<file path="config.mk">
export PLATFORM = asap7
export DESIGN_NAME = vstream_pkt
export DESIGN_NICKNAME = d
export VERILOG_FILES = /design/src/rtl/vstream_pkt.sv
export SDC_FILE = /design/constraint.sdc
export NUM_CORES = 1
export LEC_CHECK = 0
export BUFFER_PORTS_ARGS = -buffer_cell BUFx2_ASAP7_75t_R
export CORE_MARGIN = 3
export CORE_UTILIZATION = 58
export CORNER = TC
export CTS_CLUSTER_DIAMETER = 15
export DETAILED_ROUTE_END_ITERATION = 6
export PLACE_DENSITY = 0.84
export SLEW_MARGIN = 15
export SYNTH_ARGS = -nofsm -noshare
export SYNTH_HDL_FRONTEND = slang
export SYNTH_SLANG_ARGS = --single-unit
export TNS_END_PERCENT = 50
</file>
<file path="constraint.sdc">
# times in ps, capacitances in fF
create_clock -name clk -period 340 [get_ports clk]
set_input_delay 68 -clock clk [delete_from_list [all_inputs] [get_ports clk]]
set_output_delay 68 -clock clk [all_outputs]
set_load 2 [all_outputs]
</file>
<file path="src/rtl/vstream_pkt.sv">
// vstream_pkt -- packetised byte stream to frame-buffer writer.
//
// Decodes framed byte packets (first/last/valid/ready) into frame-buffer
// operations: pixel writes, back-buffer row store/swap and frame swap.
//
// Ports
//   clk, rst          clock, asynchronous active-high reset
//   in_data/first/    input byte stream; a byte is accepted when
//   last/valid/ready  in_valid & in_ready
//   status            {err, 5'd0, frame_rdy, fbw_row_rdy}
//   err_clr           clears the sticky error flag
//   fbw_row_*         row address, store/swap pulses, row-ready input
//   fbw_data/col_addr pixel write data (first stream byte in [7:0]),
//   fbw_wren          column and write strobe
//   frame_swap        frame swap pulse, gated by frame_rdy
//
// Opcodes: 0x80 PIXELS, 0x01 ROW_STORE, 0x02 ROW_SWAP, 0x03 ROW_STORE+SWAP,
// 0x04 FRAME_SWAP. All outputs are registered.
module vstream_pkt #(
  parameter int N_ROWS     = 64,
  parameter int N_COLS     = 64,
  parameter int BITDEPTH   = 16,
  parameter int LOG_N_ROWS = $clog2(N_ROWS),
  parameter int LOG_N_COLS = $clog2(N_COLS)
) (
  input  logic                  clk,
  input  logic                  rst,
  input  logic [7:0]            in_data,
  input  logic                  in_first,
  input  logic                  in_last,
  input  logic                  in_valid,
  output logic                  in_ready,
  output logic [7:0]            status,
  input  logic                  err_clr,
  output logic [LOG_N_ROWS-1:0] fbw_row_addr,
  output logic                  fbw_row_store,
  input  logic                  fbw_row_rdy,
  output logic                  fbw_row_swap,
  output logic [BITDEPTH-1:0]   fbw_data,
  output logic [LOG_N_COLS-1:0] fbw_col_addr,
  output logic                  fbw_wren,
  output logic                  frame_swap,
  input  logic                  frame_rdy
);

  localparam int TW = BITDEPTH / 8;
  localparam int CW = (TW > 1) ? $clog2(TW) : 1;
  localparam logic [CW-1:0] CNT_LAST = CW'(TW - 1);
  // Column tracked with 9 bits so positions past the last column stay detectable.
  localparam logic [8:0] COL_LIMIT = 9'(N_COLS);

  typedef enum logic [2:0] {
    IDLE, PIX_COL, PIX_DATA, ROW_ARG, ROW_WAIT, FRAME_WAIT, SKIP
  } state_t;

  state_t                state_q, state_d;
  logic [CW-1:0]         cnt_q, cnt_d;
  logic [8:0]            col_q, col_d;
  logic [BITDEPTH-1:0]   pix_q, pix_d;
  logic [1:0]            row_op_q, row_op_d;     // {swap, store}
  logic                  cmd_last_q, cmd_last_d; // command ended its packet
  logic                  err_q, err_d, err_set;
  logic                  in_ready_q, in_ready_d;
  logic [7:0]            status_q, status_d;
  logic [LOG_N_ROWS-1:0] row_addr_q, row_addr_d;
  logic                  row_store_q, row_store_d;
  logic                  row_swap_q, row_swap_d;
  logic                  wren_q, wren_d;
  logic                  frame_swap_q, frame_swap_d;
  logic [BITDEPTH-1:0]   data_q, data_d;
  logic [LOG_N_COLS-1:0] col_addr_q, col_addr_d;
  logic                  take;

  // Next-state and next-output computation for the packet decoder.
  always_comb begin
    take         = in_valid & in_ready_q;
    state_d      = state_q;
    cnt_d        = cnt_q;
    col_d        = col_q;
    pix_d        = pix_q;
    row_op_d     = row_op_q;
    cmd_last_d   = cmd_last_q;
    err_set      = 1'b0;
    row_addr_d   = row_addr_q;
    row_store_d  = 1'b0;
    row_swap_d   = 1'b0;
    wren_d       = 1'b0;
    frame_swap_d = 1'b0;
    data_d       = data_q;
    col_addr_d   = col_addr_q;

    case (state_q)
      ROW_WAIT: begin
        if (fbw_row_rdy) begin
          row_store_d = row_op_q[0];
          row_swap_d  = row_op_q[1];
          // Bytes left in the packet after a complete command are an error.
          err_set     = ~cmd_last_q;
          state_d     = cmd_last_q ? IDLE : SKIP;
        end else begin
          state_d = ROW_WAIT;
        end
      end
      FRAME_WAIT: begin
        if (frame_rdy) begin
          frame_swap_d = 1'b1;
          err_set      = ~cmd_last_q;
          state_d      = cmd_last_q ? IDLE : SKIP;
        end else begin
          state_d = FRAME_WAIT;
        end
      end
      default: begin
        if (!take) begin
          state_d = state_q;
        end else if (in_first) begin
          // A new opcode outside IDLE aborts the current packet.
          err_set = (state_q != IDLE);
          cnt_d   = '0;
          case (in_data)
            8'h80: begin
              if (in_last) begin
                err_set = 1'b1;
                state_d = IDLE;
              end else begin
                state_d = PIX_COL;
              end
            end
            8'h01, 8'h02, 8'h03: begin
              row_op_d = in_data[1:0];
              if (in_last) begin
                err_set = 1'b1;
                state_d = IDLE;
              end else begin
                state_d = ROW_ARG;
              end
            end
            8'h04: begin
              cmd_last_d = in_last;
              state_d    = FRAME_WAIT;
            end
            default: begin
              err_set = 1'b1;
              state_d = in_last ? IDLE : SKIP;
            end
          endcase
        end else begin
          case (state_q)
            PIX_COL: begin
              col_d   = {1'b0, in_data};
              cnt_d   = '0;
              state_d = in_last ? IDLE : PIX_DATA;
            end
            PIX_DATA: begin
              pix_d[{cnt_q, 3'b000} +: 8] = in_data;
              if (cnt_q == CNT_LAST) begin
                cnt_d = '0;
                if (col_q < COL_LIMIT) begin
                  wren_d     = 1'b1;
                  data_d     = pix_d;
                  col_addr_d = col_q[LOG_N_COLS-1:0];
                  col_d      = col_q + 9'd1;
                end else begin
                  err_set = 1'b1;
                  col_d   = col_q;   // saturate once past the row end
                end
              end else begin
                cnt_d   = cnt_q + CW'(1);
                err_set = in_last;   // partial pixel at packet end
              end
              state_d = in_last ? IDLE : PIX_DATA;
            end
            ROW_ARG: begin
              row_addr_d = in_data[LOG_N_ROWS-1:0];
              cmd_last_d = in_last;
              state_d    = ROW_WAIT;
            end
            SKIP: begin
              state_d = in_last ? IDLE : SKIP;
            end
            default: begin
              // Continuation byte with no packet open.
              err_set = 1'b1;
              state_d = in_last ? IDLE : SKIP;
            end
          endcase
        end
      end
    endcase

    err_d      = err_set | (err_q & ~err_clr);
    in_ready_d = (state_d != ROW_WAIT) && (state_d != FRAME_WAIT);
    status_d   = {err_d, 5'd0, frame_rdy, fbw_row_rdy};
  end

  // State and output registers.
  always_ff @(posedge clk or posedge rst) begin
    if (rst) begin
      state_q      <= IDLE;
      cnt_q        <= '0;
      col_q        <= 9'd0;
      pix_q        <= '0;
      row_op_q     <= 2'b00;
      cmd_last_q   <= 1'b0;
      err_q        <= 1'b0;
      in_ready_q   <= 1'b1;
      status_q     <= 8'd0;
      row_addr_q   <= '0;
      row_store_q  <= 1'b0;
      row_swap_q   <= 1'b0;
      wren_q       <= 1'b0;
      frame_swap_q <= 1'b0;
      data_q       <= '0;
      col_addr_q   <= '0;
    end else begin
      state_q      <= state_d;
      cnt_q        <= cnt_d;
      col_q        <= col_d;
      pix_q        <= pix_d;
      row_op_q     <= row_op_d;
      cmd_last_q   <= cmd_last_d;
      err_q        <= err_d;
      in_ready_q   <= in_ready_d;
      status_q     <= status_d;
      row_addr_q   <= row_addr_d;
      row_store_q  <= row_store_d;
      row_swap_q   <= row_swap_d;
      wren_q       <= wren_d;
      frame_swap_q <= frame_swap_d;
      data_q       <= data_d;
      col_addr_q   <= col_addr_d;
    end
  end

  assign in_ready      = in_ready_q;
  assign status        = status_q;
  assign fbw_row_addr  = row_addr_q;
  assign fbw_row_store = row_store_q;
  assign fbw_row_swap  = row_swap_q;
  assign fbw_data      = data_q;
  assign fbw_col_addr  = col_addr_q;
  assign fbw_wren      = wren_q;
  assign frame_swap    = frame_swap_q;

endmodule

</file>
; After elaboration in Yosys (flattened, before gate mapping)
; Index checks and enable logic that the tools add are counted.
[totals]
ff_bits = 69
input_bits = 16
output_inout_bits = 41
elab_cells = 106
[classes]
addsub = 3
magnitude_cmp = 1
eq_ne = 16
shifts = 2
n_mux = 44
bitwise_logic = 7
n_reduce_logical = 17
[ops]
columns = cell, n
row1 = two-way mux 1 bit, 25
row2 = two-way mux 3 bit, 6
row3 = two-way mux 9 bit, 2
row4 = one-hot mux 9 bit (2 select lines), 1
row5 = bitwise mux 16 bit, 1
row6 = equality test 8 x 2 -> 1 bit (second input constant), 2
row7 = AND reduction 4 bit, 4
row8 = variable shift 8 x 6 -> 16 bit (first input constant), 1
row9 = indexed part select 8 x 6 -> 16 bit, 1
row10 = one-hot mux 3 bit (2 select lines), 2
row11 = AND reduction 6 bit, 2
row12 = adder 9 x 1 -> 9 bit (second input constant), 1
row13 = equality test 3 bit (second input constant), 3
row14 = less-than comparator 9 x 7 -> 1 bit (second input constant), 1
row15 = one-hot mux 3 bit (3 select lines), 1
row16 = equality test 8 x 1 -> 1 bit (second input constant), 1
row17 = equality test 8 x 3 -> 1 bit (second input constant), 1
row18 = equality test 8 bit (second input constant), 1
row19 = one-hot mux 1 bit (2 select lines), 4
row20 = equality test 3 x 2 -> 1 bit (second input constant), 2
row21 = != test 3 bit (second input constant), 2
row22 = negator 4 -> 6 bit, 1
row23 = nonzero test 3 bit, 2
row24 = OR reduction 3 bit, 2
row25 = other kinds (13), 21

; Depth between registers and ports, before layout
; Gate-level depths: netlist of run 1.
[logic_depth]
word_depth = 8
depth_mapped = 9
mapped_depth_nobuf = 6

; Worst setup path after synthesis of run 1
; OpenSTA, ideal clock, no wires.
[synth_path]
path_kind = in2reg
startpoint = in in_data[2]
endpoint = reg row_op_q[1]
setup_time_ps = 18.9
arrival_time_ps = 266.5
t_required_ps = 321.1
path_slack_ps = 54.7
path_stages = 6
n_path_buf = 1
path_cell_list = BUFx2 > OR4x1 > OR5x1 > OR4x1 > NAND2x1 > OA21x2
[synth_between]
elab_chain_len = 3
elab_cells_between_ends = 5
classes_between = eq/ne (3) / reduce/logical (2)
[synth_lines]
columns = item, line_no
row1 = from (decl), 28  ; input logic [7:0] in_data,
row2 = equality test 8 x 1 -> 1 bit / equality test 8 x 2 -> 1 bit (equally long branches), 120  ; case (in_data)
row3 = OR reduction 3 bit *, 120
row4 = AND reduction 4 bit (no source line) *, n/a
row5 = to (signal assigned), 220  ; row_op_q <= row_op_d;
row6 = to (decl), 60  ; logic [1:0] row_op_q, row_op_d;
; Mark *: on every way between the ends. The rest lies on a longest branch, timed or not.
; A chain may end at the register's enable or synchronous reset.

; Worst setup path in the final report of run 1
[layout_path]
startpoint = reg state_q[0]
endpoint = reg col_addr_q[2], in the netlist fbw_col_addr[2]
[layout_between]
elab_chain_len = 4
elab_cells_between_ends = 6
classes_between = eq/ne (3) / bitwise (1) / reduce/logical (2)
[layout_lines]
columns = item, line_no
row1 = from (decl), 56  ; state_t state_q, state_d;
row2 = from (signal assigned), 216  ; state_q <= state_d;
row3 = equality test 3 bit, 92  ; case (state_q)
row4 = OR reduction 2 bit (no source line), n/a
row5 = NOT 1 bit (no source line), n/a
row6 = AND reduction 6 bit (no source line) *, n/a
row7 = to (signal assigned), 231  ; col_addr_q <= col_addr_d;
row8 = to (decl), 71  ; logic [LOG_N_COLS-1:0] col_addr_q, col_addr_d;
; Marked as above.

==> flow_summary.html, run 1 <==
<table>
<tr><th>Metric</th><th>Value</th></tr>
<tr><th colspan="2">GRT</th></tr>
<tr><td>Overall Global Routing Usage</td><td>0.0560</td></tr>
<tr><td>Global-route wire length before repair</td><td>1790 um</td></tr>
<tr><td>Remaining global-route overflow</td><td>0</td></tr>
<tr><td>Number of global-route vias before repair</td><td>3463</td></tr>
<tr><td>Maximum number of pins on one net before global-route repair</td><td>30</td></tr>
<tr><th colspan="2">Synthesis</th></tr>
<tr><td>Part of the Yosys area used for sequential elements</td><td>0.485</td></tr>
<tr><td>Post-synthesis average cell area</td><td>0.142 um^2</td></tr>
<tr><td>Synthesized area</td><td>53.1 um^2</td></tr>
<tr><td>Synthesized netlist cell count</td><td>373</td></tr>
<tr><td>Async SR Flop Fraction</td><td>1.00</td></tr>
<tr><td>Primary FF master, synth</td><td>DFFASRHQNx1</td></tr>
<tr><td>Count of different cell masters after synthesis</td><td>37</td></tr>
<tr><td>YS warnings</td><td>1</td></tr>
<tr><td>Number of storage elements in the synthesis netlist</td><td>68</td></tr>
<tr><th colspan="2">Power</th></tr>
<tr><td>Power Density</td><td>11500 mW/mm^2</td></tr>
<tr><td>Leakage power</td><td>45.2 nW</td></tr>
<tr><td>Peak supply drop</td><td>3800 uV</td></tr>
<tr><th colspan="2">STA</th></tr>
<tr><td>Transition time at the pin with the least slew margin</td><td>148 ps</td></tr>
<tr><td>Final worst hold slack</td><td>20.9 ps</td></tr>
<tr><td>Final period demand of the worst path</td><td>303 ps</td></tr>
<tr><td>Period utilization</td><td>0.891</td></tr>
<tr><td>Count of pins over their slew limit</td><td>0</td></tr>
<tr><td>Normalized max-slew margin</td><td>0.536</td></tr>
<tr><td>Final-layout setup total negative slack</td><td>0 ps</td></tr>
<tr><td>RSZ-0062 raised after global routing</td><td>no</td></tr>
<tr><td>Timing-limited maximum frequency</td><td>3.30 GHz</td></tr>
<tr><td>Worst path setup slack after routing</td><td>36.9 ps</td></tr>
<tr><td>Number of hold-slack violations in the final timing report</td><td>0</td></tr>
<tr><td>Clock skew</td><td>5.84 ps</td></tr>
<tr><td>Final-report setup violation count</td><td>0</td></tr>
<tr><th colspan="2">Clocking</th></tr>
<tr><td>Inserted Clock Buffers</td><td>9</td></tr>
<tr><td>Post-CTS setup buffers</td><td>0</td></tr>
<tr><td>Clock sink count</td><td>68</td></tr>
<tr><td>Htree depth</td><td>3</td></tr>
<tr><td>Clock insertion delay at the later pin of the skew report</td><td>63 ps</td></tr>
<tr><td>Number of instances resized during post-cts repair</td><td>0</td></tr>
<tr><td>Clock buffer depth</td><td>2</td></tr>
<tr><td>Post-CTS Hold Fix Bufs</td><td>0</td></tr>
<tr><td>Clock transition at the registers of the reported paths</td><td>31 ps</td></tr>
<tr><td>Cell chosen for the clock root</td><td>BUFx2</td></tr>
<tr><td>Clock tree from TritonCTS</td><td>built</td></tr>
<tr><th colspan="2">Route</th></tr>
<tr><td>Antenna Nets Post-Route</td><td>0</td></tr>
<tr><td>Number of design-rule violations left by the first detailed-router iteration</td><td>125</td></tr>
<tr><td>DR vias</td><td>3784</td></tr>
<tr><td>Overall routed net length</td><td>1120 um</td></tr>
<tr><td>Remaining DRCs</td><td>0</td></tr>
<tr><td>Wire length per cell</td><td>2.00 um</td></tr>
<tr><td>Vias per std cell</td><td>6.77</td></tr>
<tr><td>Number of iterations in the first detailed-routing pass</td><td>4</td></tr>
<tr><th colspan="2">Layout</th></tr>
<tr><td>Fraction of layout instances using a drive strength above 1</td><td>0.340</td></tr>
<tr><td>Antenna diode count</td><td>0</td></tr>
<tr><td>Nets</td><td>503</td></tr>
<tr><td>Area used by multi-input combinational logic</td><td>21.4 um^2</td></tr>
<tr><td>Final-layout fill cell count</td><td>490</td></tr>
<tr><td>Layout Area Growth over Synthesis</td><td>15.4%</td></tr>
<tr><td>Commonest cells after routing, fill and taps aside</td><td>DFFASRHQNx1, TIEHIx1, BUFx2</td></tr>
<tr><td>Register area</td><td>25.8 um^2</td></tr>
<tr><td>Post-route non-filler standard cell count</td><td>559</td></tr>
<tr><th colspan="2">Die</th></tr>
<tr><td>Number of primary I/O pins</td><td>57</td></tr>
<tr><td>FP Rows</td><td>34</td></tr>
<tr><td>Chip Height</td><td>15.6 um</td></tr>
<tr><td>Initial Utilization</td><td>0.609</td></tr>
<tr><td>Horizontal die dimension</td><td>15.6 um</td></tr>
<tr><td>Die area</td><td>242 um^2</td></tr>
<tr><td>Core area</td><td>87.2 um^2</td></tr>
<tr><th colspan="2">Min path</th></tr>
<tr><td>Type of the most critical hold path</td><td>input port to flop</td></tr>
<tr><th colspan="2">Critical path</th></tr>
<tr><td>Critical path data required time</td><td>385 ps</td></tr>
<tr><td>CP Cell Sequence</td><td>INVx4, OR3x2, OR3x1, INVx2, BUFx3, OA21x2</td></tr>
<tr><td>Kind of launch point of the worst setup path</td><td>flop</td></tr>
<tr><td>Critical path's largest stage delay</td><td>74 ps</td></tr>
<tr><td>Reg2Reg Depth</td><td>6</td></tr>
<tr><td>Crit Path Category</td><td>flop to flop</td></tr>
<tr><td>End of the critical path</td><td>fbw_col_addr[2]</td></tr>
<tr><td>Launching element of the worst setup path</td><td>state_q[0]</td></tr>
<tr><td>Critical R2R Launch</td><td>state_q[0]</td></tr>
<tr><td>Worst Setup End Kind</td><td>flop</td></tr>
<tr><td>Worst R2R Setup Slack</td><td>37 ps</td></tr>
<tr><td>Crit-path slowest cell</td><td>DFFASRHQNx1</td></tr>
<tr><td>Critical-path maximum fanout</td><td>24</td></tr>
<tr><td>Capture point of the worst reg-to-reg path</td><td>fbw_col_addr[2]</td></tr>
<tr><td>Data arrival time of the critical path</td><td>349 ps</td></tr>
<tr><th colspan="2">Placement</th></tr>
<tr><td>Number of cells in the design after placement</td><td>542</td></tr>
<tr><td>Pre-CTS WS</td><td>36.1 ps</td></tr>
<tr><td>IO Port Bufs</td><td>51</td></tr>
<tr><td>Final HPWL DP</td><td>852 um</td></tr>
<tr><td>GP Congestion</td><td>0.568</td></tr>
<tr><th colspan="2">Run status</th></tr>
<tr><td>Run status</td><td>complete, no violations</td></tr>
<tr><th colspan="2">Job</th></tr>
<tr><td>Max-capacitance violation count</td><td>0</td></tr>
</table>
==> stage by stage <==
stage               power (W)  cell area, um^2  utilization
finish               0.000704             61.3        0.703
global route         0.000730             61.3        0.703
CTS                  0.000704             61.2        0.701
detailed placement   0.000572             59.9        0.686
global placement     0.000567             59.9        0.686
floorplan            0.000537             56.2            -
==> area by class of cell <==
type	instances	share of cell area
multi-input cells	210	0.348
clock buffers	14	0.0204
inverters	60	0.0442
clock inverters	1	0.00119
tie cells	73	0.0521
repair buffers	65	0.0811
flip-flops and latches	68	0.420
well taps	68	0.0323
==> worst max-delay path: cells and delay by family, from the launching register on <==
family | cells | cell delay, ps
buf+inv | 3 | 95
simple gates | 2 | 86
flops | 1 | 74
compound gates | 1 | 27
==> power by group <==
part           switching [W]  internal, W  leakage [nW]
Combinational       0.000139     0.000118          32.0
Clock              0.0000777    0.0000582          1.44
Sequential         0.0000422     0.000269          11.7
==> how the worst min path moves through the flow <==
stage                    startpoint               to  slack (ps)  cells past startpoint
floorplan           fbw_col_addr[0]  fbw_col_addr[0]          56                      1
global placement        fbw_data[6]      fbw_data[6]          57                      1
detailed placement      fbw_data[7]      fbw_data[7]          58                      1
CTS                     fbw_row_rdy        status[0]         0.7                      1
global route            fbw_row_rdy        status[0]          14                      2
finish                  fbw_row_rdy        status[0]          21                      2
==> sequential cells by signal, summed over array words and instances (netlist names) <==
signal	flops
fbw_data	16
pix_q	16
col_q	9
fbw_col_addr	6
fbw_row_addr	6
state_q	3
status	3
row_op_q	2
cmd_last_q	1
cnt_q	1
fbw_row_store	1
fbw_row_swap	1
fbw_wren	1
frame_swap	1
in_ready	1
==> kinds of logic (layout without fill, tap and decap cells) <==
kind of cell	Yosys count	in the layout	share of synthesized area
AO/OA/AOI/OAI	110	110	0.228
buffers and inverters	93	140	0.111
flip-flops	68	68	0.485
other	2	73	0.00165
AND/OR/NAND/NOR	100	100	0.174
==> layer usage <==
metal  global-route usage  up-vias  wire length, um
M1                      -     1387                -
M2                  0.115     2009              357
M3                  0.112      332              543
M4                 0.0309       56              175
M5                 0.0156        0               41
M6                      0        0                0
M7                      0        -                0
==> Yosys cell counts (3+ instances only) <==
library cell  number  share of area
DFFASRHQNx1       68           0.49
INVx1             57          0.047
NAND2x1           46          0.076
OA21x2            37          0.071
OA211x2           20          0.044
AO21x1            18          0.030
BUFx2             16          0.022
AOI21x1           11          0.024
AND2x2            10          0.016
AND3x1             9          0.015
BUFx3              9          0.015
OR3x1              9          0.015
AO21x2             8          0.015
BUFx6f             6          0.016
OR4x1              6          0.012
AND4x1             4         0.0077
NOR2x1             4         0.0066
OAI21x1            4         0.0088
OR2x2              3         0.0049
Note: power is estimated with default switching activity, not from simulation.
==> inputs of run 2 (changes only) <==
--- a/config.mk
+++ b/config.mk
@@ -8,12 +8,11 @@
 export BUFFER_PORTS_ARGS = -buffer_cell BUFx2_ASAP7_75t_R
 export CORE_MARGIN = 3
-export CORE_UTILIZATION = 58
+export CORE_UTILIZATION = 55
 export CORNER = TC
 export CTS_CLUSTER_DIAMETER = 15
 export DETAILED_ROUTE_END_ITERATION = 6
-export PLACE_DENSITY = 0.84
+export PLACE_DENSITY = 0.8
 export SLEW_MARGIN = 15
 export SYNTH_ARGS = -nofsm -noshare
 export SYNTH_HDL_FRONTEND = slang
 export SYNTH_SLANG_ARGS = --single-unit
-export TNS_END_PERCENT = 50
==> constraint.sdc (replaced) <==
# times in ps, capacitances in fF
create_clock -name clk -period 340 [get_ports clk]
set_input_delay 34 -clock clk [delete_from_list [all_inputs] [get_ports clk]]
set_output_delay 34 -clock clk [all_outputs]
set_load 2 [all_outputs]
==> run 2 against run 1 <==
Register-to-register slack lost 15 ps; design area grew 1.3%; maximum frequency shrank 4.9%; critical path depth is the same; sequential cell count is the same; sequential share of layout area shrank 0.55 points; combinational power is essentially flat; global-route usage shrank 0.078 points; sequential power is essentially flat; largest cell class unchanged.
==> flow_summary.html, run 2 (same netlist as run 1, synthesis figures left out) <==
<table>
<tr><th>Metric</th><th>Value</th></tr>
<tr><th colspan="2">Clocking</th></tr>
<tr><td>Post-CTS setup buffers</td><td>0 (unchanged)</td></tr>
<tr><td>Clock tree from TritonCTS</td><td>built</td></tr>
<tr><td>Clock transition at the registers of the reported paths</td><td>39 ps (+8 ps)</td></tr>
<tr><td>Clock sink count</td><td>68 (unchanged)</td></tr>
<tr><td>Inserted Clock Buffers</td><td>9 (unchanged)</td></tr>
<tr><td>Clock buffer depth</td><td>2 (unchanged)</td></tr>
<tr><td>Number of instances resized during post-cts repair</td><td>0 (unchanged)</td></tr>
<tr><td>Cell chosen for the clock root</td><td>BUFx2</td></tr>
<tr><td>Post-CTS Hold Fix Bufs</td><td>14 (+14)</td></tr>
<tr><td>Clock insertion delay at the later pin of the skew report</td><td>66 ps (+2 ps)</td></tr>
<tr><td>Htree depth</td><td>3 (unchanged)</td></tr>
<tr><th colspan="2">Min path</th></tr>
<tr><td>Type of the most critical hold path</td><td>input port to asynchronous set/reset pin</td></tr>
<tr><th colspan="2">STA</th></tr>
<tr><td>Worst path setup slack after routing</td><td>21.4 ps (-15.5 ps)</td></tr>
<tr><td>Period utilization</td><td>0.937 (+0.0455)</td></tr>
<tr><td>Normalized max-slew margin</td><td>0.557 (+0.0206)</td></tr>
<tr><td>Clock skew</td><td>6.13 ps (+0.292 ps)</td></tr>
<tr><td>Final-report setup violation count</td><td>0 (unchanged)</td></tr>
<tr><td>Final period demand of the worst path</td><td>319 ps (+15.5 ps)</td></tr>
<tr><td>Final-layout setup total negative slack</td><td>0 ps (unchanged)</td></tr>
<tr><td>Transition time at the pin with the least slew margin</td><td>142 ps (-6.59 ps)</td></tr>
<tr><td>Timing-limited maximum frequency</td><td>3.14 GHz (-4.9%)</td></tr>
<tr><td>Count of pins over their slew limit</td><td>0 (unchanged)</td></tr>
<tr><td>Number of hold-slack violations in the final timing report</td><td>0 (unchanged)</td></tr>
<tr><td>Final worst hold slack</td><td>5.74 ps (-15.1 ps)</td></tr>
<tr><td>RSZ-0062 raised after global routing</td><td>no</td></tr>
<tr><th colspan="2">GRT</th></tr>
<tr><td>M2 GRT Util</td><td>0.115 (+0.000983)</td></tr>
<tr><td>M4 track demand over resource in global routing</td><td>0.0251 (-0.00586)</td></tr>
<tr><td>Remaining global-route overflow</td><td>0 (unchanged)</td></tr>
<tr><td>M3 routing resource usage after global routing</td><td>0.109 (-0.00248)</td></tr>
<tr><td>Overall Global Routing Usage</td><td>0.0553 (-0.000782)</td></tr>
<tr><td>Number of global-route vias before repair</td><td>3508 (+1.3%)</td></tr>
<tr><td>Busiest metal layer after global routing</td><td>M2</td></tr>
<tr><td>Maximum number of pins on one net before global-route repair</td><td>35 (+17%)</td></tr>
<tr><td>Global-route wire length before repair</td><td>1790 um (+0.28%)</td></tr>
<tr><th colspan="2">Route</th></tr>
<tr><td>Vias per std cell</td><td>6.73 (-0.62%)</td></tr>
<tr><td>Number of iterations in the first detailed-routing pass</td><td>4 (unchanged)</td></tr>
<tr><td>Overall routed net length</td><td>1130 um (+1.2%)</td></tr>
<tr><td>Wire length per cell</td><td>1.98 um (-1.1%)</td></tr>
<tr><td>DR vias</td><td>3848 (+1.7%)</td></tr>
<tr><td>Remaining DRCs</td><td>0 (unchanged)</td></tr>
<tr><td>Antenna Nets Post-Route</td><td>0 (unchanged)</td></tr>
<tr><td>Number of design-rule violations left by the first detailed-router iteration</td><td>107 (-14%)</td></tr>
<tr><th colspan="2">Layout</th></tr>
<tr><td>Final Instance Area</td><td>62.2 um^2 (+1.3%)</td></tr>
<tr><td>Antenna diode count</td><td>0 (unchanged)</td></tr>
<tr><td>Final-layout fill cell count</td><td>494 (+0.82%)</td></tr>
<tr><td>Commonest cells after routing, fill and taps aside</td><td>BUFx2, DFFASRHQNx1, TIEHIx1</td></tr>
<tr><td>Area used by multi-input combinational logic</td><td>21.4 um^2 (unchanged)</td></tr>
<tr><td>Register area</td><td>25.8 um^2 (unchanged)</td></tr>
<tr><td>Fraction of layout instances using a drive strength above 1</td><td>0.355 (+0.0145)</td></tr>
<tr><td>Post-route non-filler standard cell count</td><td>572 (+2.3%)</td></tr>
<tr><td>Commonest non-fill, non-tap cell in the layout</td><td>BUFx2</td></tr>
<tr><td>Nets</td><td>513 (+2.0%)</td></tr>
<tr><td>Layout Area Growth over Synthesis</td><td>17.0%</td></tr>
<tr><th colspan="2">Die</th></tr>
<tr><td>Die area</td><td>251 um^2 (+3.3%)</td></tr>
<tr><td>Number of primary I/O pins</td><td>57 (unchanged)</td></tr>
<tr><td>Initial Utilization</td><td>0.575 (-0.0337)</td></tr>
<tr><td>Horizontal die dimension</td><td>15.8 um (+1.7%)</td></tr>
<tr><td>Chip Height</td><td>15.8 um (+1.7%)</td></tr>
<tr><td>Core area</td><td>92.4 um^2 (+5.9%)</td></tr>
<tr><td>FP Rows</td><td>35 (+2.9%)</td></tr>
<tr><th colspan="2">Power</th></tr>
<tr><td>Power Density</td><td>11400 mW/mm^2 (-0.66%)</td></tr>
<tr><td>Peak supply drop</td><td>3810 uV (+0.42%)</td></tr>
<tr><td>Leakage power</td><td>45.7 nW (+1.2%)</td></tr>
<tr><th colspan="2">Placement</th></tr>
<tr><td>IO Port Bufs</td><td>51 (unchanged)</td></tr>
<tr><td>Number of cells in the design after placement</td><td>540 (-0.37%)</td></tr>
<tr><td>GP Congestion</td><td>0.576 (+1.5%)</td></tr>
<tr><td>Final HPWL DP</td><td>826 um (-3.2%)</td></tr>
<tr><td>Placement Cell Area</td><td>59.6 um^2 (-0.49%)</td></tr>
<tr><td>Pre-CTS WS</td><td>32.3 ps (-3.82 ps)</td></tr>
<tr><th colspan="2">Critical path</th></tr>
<tr><td>Reg2Reg Depth</td><td>6 (unchanged)</td></tr>
<tr><td>Crit Path Category</td><td>flop to flop</td></tr>
<tr><td>Critical R2R Launch</td><td>state_q[0]</td></tr>
<tr><td>Capture point of the worst reg-to-reg path</td><td>col_q[3]</td></tr>
<tr><td>Kind of launch point of the worst setup path</td><td>flop</td></tr>
<tr><td>Critical path data required time</td><td>388 ps (+3 ps)</td></tr>
<tr><td>Data arrival time of the critical path</td><td>367 ps (+19 ps)</td></tr>
<tr><td>Worst R2R Setup Slack</td><td>21 ps (-15 ps)</td></tr>
<tr><td>Worst Setup End Kind</td><td>flop</td></tr>
<tr><td>Critical-path maximum fanout</td><td>34 (+42%)</td></tr>
<tr><th colspan="2">Job</th></tr>
<tr><td>Max-capacitance violation count</td><td>0 (unchanged)</td></tr>
<tr><th colspan="2">Run status</th></tr>
<tr><td>Run status</td><td>complete, no violations</td></tr>
</table>
-- run 2: power by group --
group	switching [W]	leakage [nW]	internal, W	total (W)
logic	0.000137	32.4	0.000119	0.000256
clock network	0.0000949	1.57	0.0000464	0.000141
registers	0.0000424	11.7	0.000268	0.000311
-- run 2: through the flow --
step / util / power [W]
after floorplan: - / 0.000537
after global placement: 0.645 / 0.000566
after detailed placement: 0.645 / 0.000570
after CTS: 0.671 / 0.000709
after global routing: 0.673 / 0.000734
final: 0.673 / 0.000708
-- run 2: worst max path at each step --
stage | from | endpoint | slack, ps | cells past startpoint
floorplan | rst | in_ready | 46 | 1
global placement | state_q[0] | col_q[3] | 37 | 6
detailed placement | state_q[0] | col_q[3] | 32 | 6
CTS | state_q[0] | col_q[3] | 25 | 6
global route | state_q[0] | col_q[3] | 14 | 6
finish | state_q[0] | col_q[3] | 21 | 6
-- run 2: routing by layer --
| layer | up-vias | wire, um |
|---|---|---|
| M1 | 1408 | - |
| M2 | 2112 | 372 |
| M4 | 39 | 161 |
| M6 | 0 | 0 |
| M7 | - | 0 |
| M3 | 289 | 548 |
| M5 | 0 | 48 |
-- run 2: cell type report --
cell class                      instances  share of cell area
Sequential cell                        68               0.415
Multi-Input combinational cell        210               0.344
Timing Repair Buffer                   75              0.0908
Tie cell                               73              0.0514
Inverter                               60              0.0436
Tap cell                               70              0.0328
Clock buffer                           10              0.0134
Clock inverter                          6             0.00938
-- run 2: critical path: stages, from the launching register on --
cell         delay [ps]
DFFASRHQNx1          76
INVx4                17
OR3x2                47
OR3x1                38
INVx2                53
AND4x1               44
AO221x2              23
==> inputs of run 3 (changes only) <==
GPL_TIMING_DRIVEN = 0   (was unset)
==> run 3 against run 2 <==
Sequential power about the same; power up 1.9%; worst hold slack worse by 0.50 ps; clock power about the same; cell count up 3.8%; first-iteration DRC count down 46%; core utilization up 3.1 points; clock skew down 0.95 ps; worst setup slack better by 13 ps; largest cell class unchanged.
==> flow_summary.html, run 3 (same netlist as run 1, synthesis figures left out) <==
<table>
<tr><th>Metric</th><th>Value</th></tr>
<tr><th colspan="2">Die</th></tr>
<tr><td>Number of primary I/O pins</td><td>57 (unchanged)</td></tr>
<tr><td>Initial Utilization</td><td>0.575 (unchanged)</td></tr>
<tr><td>Core area</td><td>92.4 um^2 (unchanged)</td></tr>
<tr><td>Die area</td><td>251 um^2 (unchanged)</td></tr>
<tr><td>Chip Height</td><td>15.8 um (unchanged)</td></tr>
<tr><td>FP Rows</td><td>35 (unchanged)</td></tr>
<tr><td>Horizontal die dimension</td><td>15.8 um (unchanged)</td></tr>
<tr><th colspan="2">Route</th></tr>
<tr><td>DR vias</td><td>3853 (+0.13%)</td></tr>
<tr><td>Number of iterations in the first detailed-routing pass</td><td>4 (unchanged)</td></tr>
<tr><td>Wire length per cell</td><td>2.01 um (+1.4%)</td></tr>
<tr><td>Remaining DRCs</td><td>0 (unchanged)</td></tr>
<tr><td>Overall routed net length</td><td>1190 um (+5.3%)</td></tr>
<tr><td>Vias per std cell</td><td>6.49 (-3.6%)</td></tr>
<tr><td>Antenna Nets Post-Route</td><td>0 (unchanged)</td></tr>
<tr><td>Number of design-rule violations left by the first detailed-router iteration</td><td>58 (-46%)</td></tr>
<tr><th colspan="2">Critical path</th></tr>
<tr><td>Sum of buffers and inverters on the critical path</td><td>4 (+2)</td></tr>
<tr><td>Data arrival time of the critical path</td><td>353 ps (-14 ps)</td></tr>
<tr><td>Critical path data required time</td><td>387 ps (-2 ps)</td></tr>
<tr><td>Worst Setup End Kind</td><td>flop</td></tr>
<tr><td>Kind of launch point of the worst setup path</td><td>flop</td></tr>
<tr><td>CP Cell Sequence</td><td>BUFx6f, INVx4, OR3x2, OR3x1, INVx2, BUFx6f, AO21x1, AO221x2</td></tr>
<tr><td>Critical path's largest stage delay</td><td>64 ps (-12 ps)</td></tr>
<tr><td>Capture point of the worst reg-to-reg path</td><td>col_q[3]</td></tr>
<tr><td>Dominant delay contributor by cell family on the critical path</td><td>simple AND/OR/NAND/NOR gates</td></tr>
<tr><td>Reg2Reg Depth</td><td>8 (+2)</td></tr>
<tr><td>Worst R2R Setup Slack</td><td>34 ps (+13 ps)</td></tr>
<tr><td>Critical-path maximum fanout</td><td>10 (-71%)</td></tr>
<tr><td>Critical path's most frequent cell</td><td>BUFx6f</td></tr>
<tr><td>Crit Path Category</td><td>flop to flop</td></tr>
<tr><td>Crit-path slowest cell</td><td>DFFASRHQNx1</td></tr>
<tr><td>Critical R2R Launch</td><td>state_q[0]</td></tr>
<tr><th colspan="2">Power</th></tr>
<tr><td>Peak supply drop</td><td>4140 uV (+8.6%)</td></tr>
<tr><td>Leakage power</td><td>51.2 nW (+12%)</td></tr>
<tr><td>Combinational Power Share</td><td>0.379 (+0.017)</td></tr>
<tr><td>Power share of the sequential group</td><td>0.429 (-0.010)</td></tr>
<tr><td>Power Density</td><td>11100 mW/mm^2 (-2.5%)</td></tr>
<tr><td>Part of the total power dissipated in the clock network</td><td>0.193 (-0.007)</td></tr>
<tr><td>Switching portion of total power</td><td>0.372 (-0.0158)</td></tr>
<tr><td>Power Internal</td><td>0.000454 W (+4.5%)</td></tr>
<tr><td>Total net switching power</td><td>0.000268 W (-2.2%)</td></tr>
<tr><th colspan="2">Layout</th></tr>
<tr><td>Commonest non-fill, non-tap cell in the layout</td><td>BUFx2</td></tr>
<tr><td>Layout Area Growth over Synthesis</td><td>22.3%</td></tr>
<tr><td>Nets</td><td>535 (+4.3%)</td></tr>
<tr><td>Commonest cells after routing, fill and taps aside</td><td>BUFx2, DFFASRHQNx1, TIEHIx1</td></tr>
<tr><td>Antenna diode count</td><td>0 (unchanged)</td></tr>
<tr><td>Fraction of layout instances using a drive strength above 1</td><td>0.382 (+0.0271)</td></tr>
<tr><td>Post-route non-filler standard cell count</td><td>594 (+3.8%)</td></tr>
<tr><th colspan="2">GRT</th></tr>
<tr><td>Global-route wire length before repair</td><td>1840 um (+2.8%)</td></tr>
<tr><td>Overall Global Routing Usage</td><td>0.0577 (+0.00241)</td></tr>
<tr><td>Maximum number of pins on one net before global-route repair</td><td>28 (-20%)</td></tr>
<tr><td>Number of global-route vias before repair</td><td>3607 (+2.8%)</td></tr>
<tr><td>Remaining global-route overflow</td><td>0 (unchanged)</td></tr>
<tr><th colspan="2">STA</th></tr>
<tr><td>Transition time at the pin with the least slew margin</td><td>62.8 ps (-79.1 ps)</td></tr>
<tr><td>Final period demand of the worst path</td><td>306 ps (-12.6 ps)</td></tr>
<tr><td>Normalized max-slew margin</td><td>0.804 (+0.247)</td></tr>
<tr><td>Final-report setup violation count</td><td>0 (unchanged)</td></tr>
<tr><td>Timing-limited maximum frequency</td><td>3.27 GHz (+4.1%)</td></tr>
<tr><td>Count of pins over their slew limit</td><td>0 (unchanged)</td></tr>
<tr><td>Number of hold-slack violations in the final timing report</td><td>0 (unchanged)</td></tr>
<tr><td>Period utilization</td><td>0.900 (-0.0370)</td></tr>
<tr><td>RSZ-0062 raised after global routing</td><td>no</td></tr>
<tr><td>Clock skew</td><td>5.18 ps (-0.953 ps)</td></tr>
<tr><td>Final-layout setup total negative slack</td><td>0 ps (unchanged)</td></tr>
<tr><th colspan="2">Clocking</th></tr>
<tr><td>Clock transition at the registers of the reported paths</td><td>34 ps (-5 ps)</td></tr>
<tr><td>Cell chosen for the clock root</td><td>BUFx2</td></tr>
<tr><td>Number of instances resized during post-cts repair</td><td>0 (unchanged)</td></tr>
<tr><td>Clock tree from TritonCTS</td><td>built</td></tr>
<tr><td>Post-CTS setup buffers</td><td>0 (unchanged)</td></tr>
<tr><td>Inserted Clock Buffers</td><td>9 (unchanged)</td></tr>
<tr><td>Clock insertion delay at the later pin of the skew report</td><td>64 ps (-2 ps)</td></tr>
<tr><td>Clock buffer depth</td><td>2 (unchanged)</td></tr>
<tr><td>Clock sink count</td><td>68 (unchanged)</td></tr>
<tr><td>Htree depth</td><td>3 (unchanged)</td></tr>
<tr><th colspan="2">Min path</th></tr>
<tr><td>Start point of the worst hold path</td><td>in_first</td></tr>
<tr><td>Cell depth of the worst min-delay path</td><td>3</td></tr>
<tr><td>Worst-case hold path end point</td><td>cnt_q</td></tr>
<tr><td>Type of the most critical hold path</td><td>input port to flop</td></tr>
<tr><th colspan="2">Placement</th></tr>
<tr><td>GP Congestion</td><td>0.554 (-3.8%)</td></tr>
<tr><td>Number of cells in the design after placement</td><td>561 (+3.9%)</td></tr>
<tr><td>IO Port Bufs</td><td>44 (-14%)</td></tr>
<tr><td>Final HPWL DP</td><td>891 um (+7.9%)</td></tr>
<tr><th colspan="2">Job</th></tr>
<tr><td>Max-capacitance violation count</td><td>0 (unchanged)</td></tr>
<tr><th colspan="2">Run status</th></tr>
<tr><td>Run status</td><td>complete, no violations</td></tr>
</table>
==> run 3: layer usage <==
metal | track usage | vias to the layer above | wire [um] | part of all wire
M6 | 0 | 0 | 0 | 0
M4 | 0.0285 | 55 | 176 | 0.15
M3 | 0.116 | 293 | 573 | 0.48
M7 | 0 | - | 0 | 0
M2 | 0.118 | 2053 | 386 | 0.32
M5 | 0.0191 | 0 | 55 | 0.046
M1 | - | 1452 | - | -
==> run 3: worst register-to-register path, stage by stage, from the launching register on <==
cell and delay, ps:
DFFASRHQNx1 64, BUFx6f 26, INVx4 14, OR3x2 48
OR3x1 40, INVx2 22, BUFx6f 27, AO21x1 20
AO221x2 28
==> run 3: how the worst max path moves through the flow <==
stage,end,from,slack [ps],cells past startpoint
floorplan,in_ready,rst,46,1
global placement,in_ready,rst,-37,2
detailed placement,col_q[3],state_q[0],44,8
CTS,col_q[3],state_q[0],37,8
global route,col_q[3],state_q[0],28,8
finish,col_q[3],state_q[0],34,8
==> run 3: cell type report <==
type                       count  area, um^2
inverter                      60        2.71
fill                         494        27.4
multi-input combinational    210        21.4
tap                           70        2.04
sequential                    68        25.8
tie                           73        3.19
timing repair buffer          64        5.29
clock buffer                  13        1.15
clock inverter                 3       0.248
buffer                        33        3.21
==> run 3: power groups by stage <==
stage                     Sequential, W  Combinational [W]  Clock, W
after floorplan                0.000312           0.000225         0
after global placement         0.000316           0.000261         0
after detailed placement       0.000316           0.000268         0
after CTS                      0.000309           0.000272  0.000140
after global routing           0.000312           0.000287  0.000148
final                          0.000309           0.000273  0.000139
==> run 3: per-stage QoR <==
stage | area, um^2 | setup slack [ps] | hold WS [ps] | total power, W | util
floorplan | 56.2 | 45.7 | 23.6 | 0.000537 | -
global placement | 61.5 | -37.0 | 40.4 | 0.000576 | 0.666
detailed placement | 62.4 | 44.1 | 37.1 | 0.000584 | 0.675
CTS | 64.9 | 36.8 | 0.624 | 0.000722 | 0.702
global route | 65.0 | 27.8 | 1.06 | 0.000748 | 0.704
finish | 65.0 | 34.0 | 5.24 | 0.000722 | 0.704
==> run 3: what timing repair did <==
| item | in CTS | in global routing |
|---|---|---|
| endpoints found under the setup margin | 0 | 0 |
| hold endpoints to repair | 46 | 4 |
| hold buffers | 15 | 2 |
